## config.mk

```make
export PLATFORM = asap7
export DESIGN_NAME = alu_func_unit
export DESIGN_NICKNAME = d
export VERILOG_FILES = /design/src/rtl/data_structures_pkg.sv /design/src/rtl/alu_result_fifo.sv /design/src/rtl/alu_func_unit.sv
export SDC_FILE = /design/constraint.sdc
export NUM_CORES = 2
export LEC_CHECK = 0
export BUFFER_PORTS_ARGS = -buffer_cell BUFx2_ASAP7_75t_R
export CAP_MARGIN = 20
export CORE_MARGIN = 1
export CORE_UTILIZATION = 45
export CORNER = BC
export CTS_BUF_LIST = BUFx4_ASAP7_75t_R
export DETAILED_ROUTE_END_ITERATION = 16
export PLACE_DENSITY = 0.67
export SYNTH_ARGS = -nofsm -noshare
export SYNTH_HDL_FRONTEND = slang
export SYNTH_HIERARCHICAL = 1
export SYNTH_MINIMUM_KEEP_SIZE = 0
export SYNTH_SLANG_ARGS = --single-unit
export TNS_END_PERCENT = 5
```

## constraint.sdc

```tcl
# times in ps, capacitances in fF
create_clock -name in_clk -period 570 [get_ports in_clk]
set_input_delay 28.5 -clock in_clk [delete_from_list [all_inputs] [get_ports in_clk]]
set_output_delay 28.5 -clock in_clk [all_outputs]
set_load 2 [all_outputs]
```

## src/rtl/data_structures_pkg.sv

```systemverilog
// Shared datapath types: operand/tag widths, ALU opcodes, flags and the
// ALU result entry that is buffered toward the ROB.
`ifndef GPR_SIZE
`define GPR_SIZE 64
`endif
`ifndef ROB_IDX_SIZE
`define ROB_IDX_SIZE 5
`endif

package data_structures;

  typedef enum logic [3:0] {
    PLUS   = 4'd0,
    MINUS  = 4'd1,
    AND    = 4'd2,
    ORR    = 4'd3,
    EOR    = 4'd4,
    LSL    = 4'd5,
    LSR    = 4'd6,
    ASR    = 4'd7,
    PASS_A = 4'd8,
    MUL    = 4'd9
  } alu_op_t;

  typedef struct packed {
    logic n;
    logic z;
    logic c;
    logic v;
  } nzcv_t;

  typedef struct packed {
    logic [`GPR_SIZE-1:0]    value;
    logic [`ROB_IDX_SIZE-1:0] tag;
    logic                     set_nzcv;
    nzcv_t                    nzcv;
  } alu_result_t;

endpackage

```

## src/rtl/alu_result_fifo.sv

```systemverilog
// Circular result buffer between the execute stage and the ROB, with a
// synchronous flush that empties it in one edge.
module alu_result_fifo
  import data_structures::*;
#(
  parameter int unsigned Depth = 4,
  localparam int unsigned PtrW = $clog2(Depth),
  localparam int unsigned CntW = $clog2(Depth + 1)
) (
  input  logic            in_clk,
  input  logic            in_rst,
  input  logic            in_flush,
  input  logic            in_push,
  input  alu_result_t     in_push_data,
  input  logic            in_pop,
  output alu_result_t     out_head,
  output logic [CntW-1:0] out_count,
  output logic            out_not_empty
);

  alu_result_t     mem_q [Depth];
  logic [PtrW-1:0] wptr_q, rptr_q;
  logic [CntW-1:0] count_q;
  logic            do_push, do_pop;

  function automatic logic [PtrW-1:0] ptr_inc(input logic [PtrW-1:0] p);
    return (p == PtrW'(Depth - 1)) ? '0 : p + 1'b1;
  endfunction

  // Empty pops are dropped so the count can never underflow.
  assign do_pop  = in_pop & (count_q != '0);
  assign do_push = in_push & ((count_q != CntW'(Depth)) | do_pop);

  // Pointer and occupancy state; flush wins over any push or pop.
  always_ff @(posedge in_clk or negedge in_rst) begin
    if (!in_rst) begin
      wptr_q  <= '0;
      rptr_q  <= '0;
      count_q <= '0;
    end else if (in_flush) begin
      wptr_q  <= '0;
      rptr_q  <= '0;
      count_q <= '0;
    end else begin
      if (do_push) wptr_q <= ptr_inc(wptr_q);
      if (do_pop)  rptr_q <= ptr_inc(rptr_q);
      unique case ({do_push, do_pop})
        2'b10:   count_q <= count_q + 1'b1;
        2'b01:   count_q <= count_q - 1'b1;
        default: count_q <= count_q;
      endcase
    end
  end

  // Entry storage; contents are only visible while counted as valid.
  always_ff @(posedge in_clk) begin
    if (do_push && !in_flush) mem_q[wptr_q] <= in_push_data;
  end

  assign out_head      = mem_q[rptr_q];
  assign out_count     = count_q;
  assign out_not_empty = (count_q != '0);

endmodule

```

## src/rtl/alu_func_unit.sv

```systemverilog
// Single-cycle ALU functional unit: issue register, inline arithmetic and a
// result FIFO toward the ROB. Define ALU_FUNC_UNIT_MUL_EN to build the
// 64x64 multiplier for MUL; otherwise MUL is an unsupported op.
module alu_func_unit
  import data_structures::*;
#(
  parameter int unsigned RESULT_FIFO_DEPTH = 4
) (
  input  logic                     in_clk,
  input  logic                     in_rst,
  input  logic                     in_rs_start,
  input  alu_op_t                  in_rs_op,
  input  logic [`GPR_SIZE-1:0]     in_rs_val_a,
  input  logic [`GPR_SIZE-1:0]     in_rs_val_b,
  input  logic [`ROB_IDX_SIZE-1:0] in_rs_dst_rob_index,
  input  logic                     in_rs_set_nzcv,
  input  nzcv_t                    in_rs_nzcv,
  output logic                     out_rs_ready,
  output logic                     out_rob_done,
  output logic [`ROB_IDX_SIZE-1:0] out_rob_dst_rob_index,
  output logic [`GPR_SIZE-1:0]     out_rob_value,
  output logic                     out_rob_set_nzcv,
  output nzcv_t                    out_rob_nzcv,
  input  logic                     in_rob_ready,
  input  logic                     in_rob_is_mispred
);

  localparam int unsigned CntW = $clog2(RESULT_FIFO_DEPTH + 1);

  logic                     exec_valid_q;
  alu_op_t                  exec_op_q;
  logic [`GPR_SIZE-1:0]     exec_a_q, exec_b_q;
  logic [`ROB_IDX_SIZE-1:0] exec_tag_q;
  logic                     exec_set_q;
  nzcv_t                    exec_nzcv_q;

  logic            accept, push, pop;
  logic [CntW-1:0] fifo_count;
  logic            fifo_not_empty;
  logic [CntW:0]   occupancy;
  alu_result_t     exec_result, fifo_head;

  logic [`GPR_SIZE:0]   sum;
  logic [`GPR_SIZE-1:0] res;
  logic                 carry, ovf, supported;

  // Reserve a FIFO slot for the op sitting in execute, so pushes never stall.
  always_comb begin
    occupancy = {1'b0, fifo_count} + {{CntW{1'b0}}, exec_valid_q};
  end

  assign out_rs_ready = occupancy < (CntW + 1)'(RESULT_FIFO_DEPTH);
  assign accept       = in_rs_start & out_rs_ready & ~in_rob_is_mispred;
  assign push         = exec_valid_q & ~in_rob_is_mispred;
  assign pop          = fifo_not_empty & in_rob_ready & ~in_rob_is_mispred;

  // Execute-stage valid bit; a flush squashes the op being issued.
  always_ff @(posedge in_clk or negedge in_rst) begin
    if (!in_rst) exec_valid_q <= 1'b0;
    else         exec_valid_q <= accept;
  end

  // Execute-stage payload, only meaningful while exec_valid_q is set.
  always_ff @(posedge in_clk) begin
    if (accept) begin
      exec_op_q   <= in_rs_op;
      exec_a_q    <= in_rs_val_a;
      exec_b_q    <= in_rs_val_b;
      exec_tag_q  <= in_rs_dst_rob_index;
      exec_set_q  <= in_rs_set_nzcv;
      exec_nzcv_q <= in_rs_nzcv;
    end
  end

  // Result and flag computation from the execute register.
  always_comb begin
    sum       = '0;
    res       = '0;
    carry     = 1'b0;
    ovf       = 1'b0;
    supported = 1'b1;
    unique case (exec_op_q)
      PLUS: begin
        sum   = {1'b0, exec_a_q} + {1'b0, exec_b_q};
        res   = sum[`GPR_SIZE-1:0];
        carry = sum[`GPR_SIZE];
        ovf   = (exec_a_q[`GPR_SIZE-1] == exec_b_q[`GPR_SIZE-1]) &&
                (res[`GPR_SIZE-1] != exec_a_q[`GPR_SIZE-1]);
      end
      MINUS: begin
        // a + ~b + 1: carry-out set means no borrow.
        sum   = {1'b0, exec_a_q} + {1'b0, ~exec_b_q} + 1'b1;
        res   = sum[`GPR_SIZE-1:0];
        carry = sum[`GPR_SIZE];
        ovf   = (exec_a_q[`GPR_SIZE-1] != exec_b_q[`GPR_SIZE-1]) &&
                (res[`GPR_SIZE-1] != exec_a_q[`GPR_SIZE-1]);
      end
      AND:    res = exec_a_q & exec_b_q;
      ORR:    res = exec_a_q | exec_b_q;
      EOR:    res = exec_a_q ^ exec_b_q;
      LSL:    res = exec_a_q << exec_b_q[5:0];
      LSR:    res = exec_a_q >> exec_b_q[5:0];
      ASR:    res = $signed(exec_a_q) >>> exec_b_q[5:0];
      PASS_A: res = exec_a_q;
`ifdef ALU_FUNC_UNIT_MUL_EN
      MUL:    res = exec_a_q * exec_b_q;
`else
      MUL:    supported = 1'b0;
`endif
      default: supported = 1'b0;
    endcase

    exec_result.value    = supported ? res : '0;
    exec_result.tag      = exec_tag_q;
    exec_result.set_nzcv = supported & exec_set_q;
    exec_result.nzcv     = exec_nzcv_q;
    if (exec_result.set_nzcv) begin
      exec_result.nzcv = '{n: res[`GPR_SIZE-1], z: (res == '0), c: carry, v: ovf};
    end
  end

  alu_result_fifo #(
    .Depth (RESULT_FIFO_DEPTH)
  ) u_result_fifo (
    .in_clk        (in_clk),
    .in_rst        (in_rst),
    .in_flush      (in_rob_is_mispred),
    .in_push       (push),
    .in_push_data  (exec_result),
    .in_pop        (pop),
    .out_head      (fifo_head),
    .out_count     (fifo_count),
    .out_not_empty (fifo_not_empty)
  );

  // Outputs are zeroed whenever nothing is valid, which also covers reset.
  always_comb begin
    out_rob_done          = fifo_not_empty;
    out_rob_value         = fifo_not_empty ? fifo_head.value : '0;
    out_rob_dst_rob_index = fifo_not_empty ? fifo_head.tag : '0;
    out_rob_set_nzcv      = fifo_not_empty & fifo_head.set_nzcv;
    out_rob_nzcv          = fifo_not_empty ? fifo_head.nzcv : '0;
  end

endmodule
```

==> impl.org <==
** Route
- Final routed wire length divided by cell count :: 3.62 um
- The first detailed-routing pass took 6 iterations.
- Drt total wl :: 25.6 mm
- In this run the remaining antenna-violating nets after routing total 0.
- Count of routing violations after the opening detailed-route iteration :: 1960
- For this run, design rule violations remaining after detail routing come to 0.
- In the routed layout, each cell is associated on average with a via count of 9.34.
- Via count of the routed design :: 66100

** Synthesis
- Seq cells post-synth :: 446
- The Yosys step of the flow raised 33 warnings.
- Dividing the synthesized area by the synthesized cell count gives 0.113 um2.
- Counting every instance in the synthesized netlist gives 6003.
- Asr flop ratio synth :: 0.0179
- Among all cell types in the netlist, the one instantiated most often is AO21x1_ASAP7_75t_R.
- Synthesized cell area :: 679 um2
- Of all cell types, the one taking the most synthesized area is DFFHQNx1_ASAP7_75t_R.
- The share of the Yosys chip area taken by registers is 0.193.
- The most used flip-flop cell after synthesis is DFFHQNx1_ASAP7_75t_R.
- In the post-synthesis netlist, the biggest area contributors are DFFHQNx1_ASAP7_75t_R, AO21x1_ASAP7_75t_R, AND2x2_ASAP7_75t_R.
- Share of Yosys cell area claimed by the top area cell type :: 0.188
- The commonest cells after synthesis are AO21x1_ASAP7_75t_R, BUFx2_ASAP7_75t_R, AND2x2_ASAP7_75t_R, INVx1_ASAP7_75t_R, DFFHQNx1_ASAP7_75t_R.
- Unique masters post-synth :: 50

** Pwr
- Of the total power, combinational logic draws 0.598.
- Internal portion of total power :: 3780 uW
- Total power draw :: 6610 uW
- Power spread over the standard cell area amounts to 8860 nW/um2.
- Of the total power, the clock network draws 0.140.
- For this design the total switching power over the nets is 2830 uW.
- Peak supply drop :: 2.62 mV
- Of the total power, the share spent switching nets is 0.428.
- Sequential cell fraction of total power :: 0.261
- Leak Pwr :: 0.494 uW

** STA
- Static timing analysis puts the maximum clock frequency at 1870 MHz.
- The number of max-slew violations in the final report was 0.
- After layout, the minimum clock period comes to 536 ps.
- Clock skew on the completed layout was measured at 10.2 ps.
- Final Hold Vio Count :: 0
- Fraction of the cycle the final worst path needs :: 0.940
- Setup repair after global routing missed its margin :: no
- For the final routed database, the setup TNS stands at 0 ps.
- Max_slew headroom :: 0.157
- Setup violations remaining at the end of the flow were counted as 0.
- Worst Max-Slew Pin Slew :: 270 ps

** Setup path
- STA classifies the critical path endpoint as a flip-flop.
- Critical path cell sequence :: BUFx6f > NOR2x1 > BUFx6f > AO32x1 > NOR3x1 > OA33x2 > NOR2x1 > OR4x1 > NOR3x1 > AND5x1 > AND5x1 > AND4x1 > AND5x1 > AO32x2 > AND3x1 > AO21x1
- The worst setup path is launched from a flip-flop.
- Required time at the endpoint of the critical path :: 649 ps
- Setup slack on the worst reg-to-reg path comes out at 34 ps.
- For the worst setup path, the data arrival time is 615 ps.
- In this design, the stage delay of the slowest critical-path cell is 63 ps.
- The critical path contains buffers and inverters numbering 2 combined.
- Slowest cell on the critical path :: DFFHQNx2_ASAP7_75t_R
- Reg2reg path depth :: 16
- Most common cell type on the critical path :: AND5x1_ASAP7_75t_R
- The critical path is of the flip-flop to flip-flop type.
- Family with the most delay on the worst path :: simple AND/OR/NAND/NOR gates
- In this run the critical register-to-register path is launched from exec_b_q[0].
- The endpoint identified for the worst register-to-register timing path is u_result_fifo/mem_q[1][2].
- Of all nets on the critical path, the largest fanout is 45.

** Clock network
- Number of levels the H-tree was split into :: 3
- The root buffer cell chosen for the clock tree is BUFx4_ASAP7_75t_R.
- TritonCTS built the clock tree.
- The clock drives 446 sinks.
- In this run, CTS created clock tree buffers numbering 79.
- Clock latency at the later pin of the worst-skew pair :: 91 ps
- The clock passes through at most 3 buffers.
- Post-CTS Setup Bufs :: 0
- The number of hold buffers added after CTS was 738.
- Clock-pin slew was measured on the worst setup and hold paths at 16 ps.
- Post-cts sizing count :: 0

** Placement
- Total of buffers placed on input and output ports :: 222
- HPWL after detailed placement :: 19.3 mm
- Cell Count Post-Placement :: 6205
- After detailed placement, the total cell area comes to 679 um2.
- RePlAce Congestion :: 0.807

** Floorplanning
- Die boundary height :: 40.8 um
- Num ports :: 223
- Starting utilization of the core area :: 0.453
- The region available for standard cell placement spans 1500 um2.
- Area of the die :: 1670 um2
- Horiz. Die Dim :: 40.8 um
- After floorplanning, the core was divided into 143 placement rows.

** Finish
- Design area :: 745 um2
- Fraction of layout instances using a drive strength above 1 :: 0.466
- Sequential standard cell area :: 131 um2
- Layout Area Growth over Synthesis :: 9.81%
- The finished layout holds 7074 standard cells, fillers aside.
- In the final design database the tool counted 6815 nets.
- 0 antenna diodes ended up in the layout.
- The filler cells instantiated in the layout total 8002.
- Footprint of the multi-input gates :: 485 um2

** Min path
- Worst min path class :: input pin to flip-flop
- The worst hold path begins at in_rs_val_b[52].
- Along the worst hold path, the cell count comes to 7.
- The path with the worst hold slack has its endpoint at exec_b_q[52].

** Global routing
- For this run, global-route usage on M4 was measured as 0.0870.
- Wire length of the first global-routing pass :: 35.5 mm
- The via count of the first global-routing pass came to 55400.
- Across every metal layer, demand over resource in global routing totals 0.176.
- Maximum number of pins on one net before global-route repair :: 76
- Global routing finished with a remaining overflow of 0.
- Global-route M2 utilization :: 0.369
- In this run the most used layer during global routing was M2.
- For this run, global-route usage on M3 was measured as 0.341.

** Job
- Max-cap violations in this run came to 0.

** Run status
- Run status :: finished, final reports clean
-- cell type report --
cell class,instances,share of cell area
multi-input combinational,4544,0.650
inverter,471,0.0278
timing repair buffer,1116,0.115
tie,8,0.000469
clock inverter,25,0.00225
tap,358,0.0140
clock buffer,106,0.0145
sequential,446,0.176
-- placed cells by master (no fill, tap or decap), types with 138 or more instances in the layout --
master                netlist  routed
OR2x2_ASAP7_75t_R         180     180
NAND2x1_ASAP7_75t_R       381     381
OR3x1_ASAP7_75t_R         265     264
DFFHQNx1_ASAP7_75t_R      438     431
AOI21x1_ASAP7_75t_R       164     164
INVx1_ASAP7_75t_R         471     464
MAJx2_ASAP7_75t_R         138     138
XNOR2x2_ASAP7_75t_R       143     143
NOR2x1_ASAP7_75t_R        194     193
AND2x2_ASAP7_75t_R        477     477
OA211x2_ASAP7_75t_R       315     315
OA21x2_ASAP7_75t_R        393     393
AND3x1_ASAP7_75t_R        203     202
AO21x1_ASAP7_75t_R        719     719
BUFx2_ASAP7_75t_R         486     960
-- per-layer routing --
| layer | vias up | routed length (um) | share of wire |
|---|---|---|---|
| M1 | 22800 | - | - |
| M2 | 35000 | 7930 | 0.31 |
| M3 | 6921 | 11600 | 0.45 |
| M4 | 1244 | 4390 | 0.17 |
| M5 | 84 | 1600 | 0.062 |
| M6 | 2 | 72 | 0.0028 |
| M7 | - | 6 | 0.00023 |
-- power groups by stage --
stage	Sequential (uW)	Clock, uW	Combinational, uW
after global placement	1760	0	3680
after CTS	1720	929	3830
after detailed placement	1760	0	3690
after global routing	1730	974	4000
final	1730	928	3950
after floorplan	1620	0	3240
-- state kept, by name, summed over array words and instances, names as in the netlist --
register                 count
exec_set_q                   1
exec_tag_q                   5
u_result_fifo/rptr_q         2
exec_a_q                    64
u_result_fifo/out_count      3
exec_nzcv_q                  4
u_result_fifo/mem_q        296
exec_b_q                    64
exec_valid_q                 1
u_result_fifo/wptr_q         2
exec_op_q                    4
-- metrics by stage --
step / setup slack [ps] / hold WS, ps / utilization
6_report: 34.2 / 9.89 / 0.498
5_1_grt: 40.4 / 4.54 / 0.498
4_1_cts: 57.4 / 0.0284 / 0.498
3_5_place_dp: 57.5 / 33.7 / 0.454
3_3_place_gp: 58.0 / 33.8 / 0.454
2_1_floorplan: 39.6 / 11.6 / -
-- worst register-to-register path, stage by stage (launching register included) --
cell and delay (ps):
DFFHQNx2_ASAP7_75t_R 63, BUFx6f_ASAP7_75t_R 28, NOR2x1_ASAP7_75t_R 35, BUFx6f_ASAP7_75t_R 23
AO32x1_ASAP7_75t_R 68, NOR3x1_ASAP7_75t_R 20, OA33x2_ASAP7_75t_R 27, NOR2x1_ASAP7_75t_R 11
OR4x1_ASAP7_75t_R 48, NOR3x1_ASAP7_75t_R 14, AND5x1_ASAP7_75t_R 32, AND5x1_ASAP7_75t_R 39
AND4x1_ASAP7_75t_R 30, AND5x1_ASAP7_75t_R 31, AO32x2_ASAP7_75t_R 26, AND3x1_ASAP7_75t_R 19
AO21x1_ASAP7_75t_R 12
-- worst max-delay path by stage --
stage | endpoint | cells past startpoint | slack [ps] | startpoint
final | u_result_fifo/mem_q[1][2] | 16 | 34 | exec_b_q[0]
after global routing | u_result_fifo/mem_q[1][2] | 18 | 40 | exec_b_q[1]
after CTS | u_result_fifo/mem_q[1][2] | 18 | 57 | exec_b_q[1]
after detailed placement | u_result_fifo/mem_q[1][2] | 18 | 58 | exec_b_q[1]
after global placement | u_result_fifo/mem_q[1][2] | 18 | 58 | exec_b_q[1]
after floorplan | u_result_fifo/mem_q[1][2] | 22 | 40 | exec_b_q[0]
-- cell families (layout without fill, tap and decap cells) --
family	after synthesis	in the layout	synth area share
adders and majority gates	140	140	0.0273
DFF	446	446	0.193
buffers and inverters	1011	1718	0.0932
xor gates and xnor gates	204	204	0.0482
other	2	8	0.000129
and+or+nand+nor	1905	1905	0.254
AOI/OAI and AO/OA	2295	2295	0.384
Note: power is estimated with default switching activity, not from simulation.
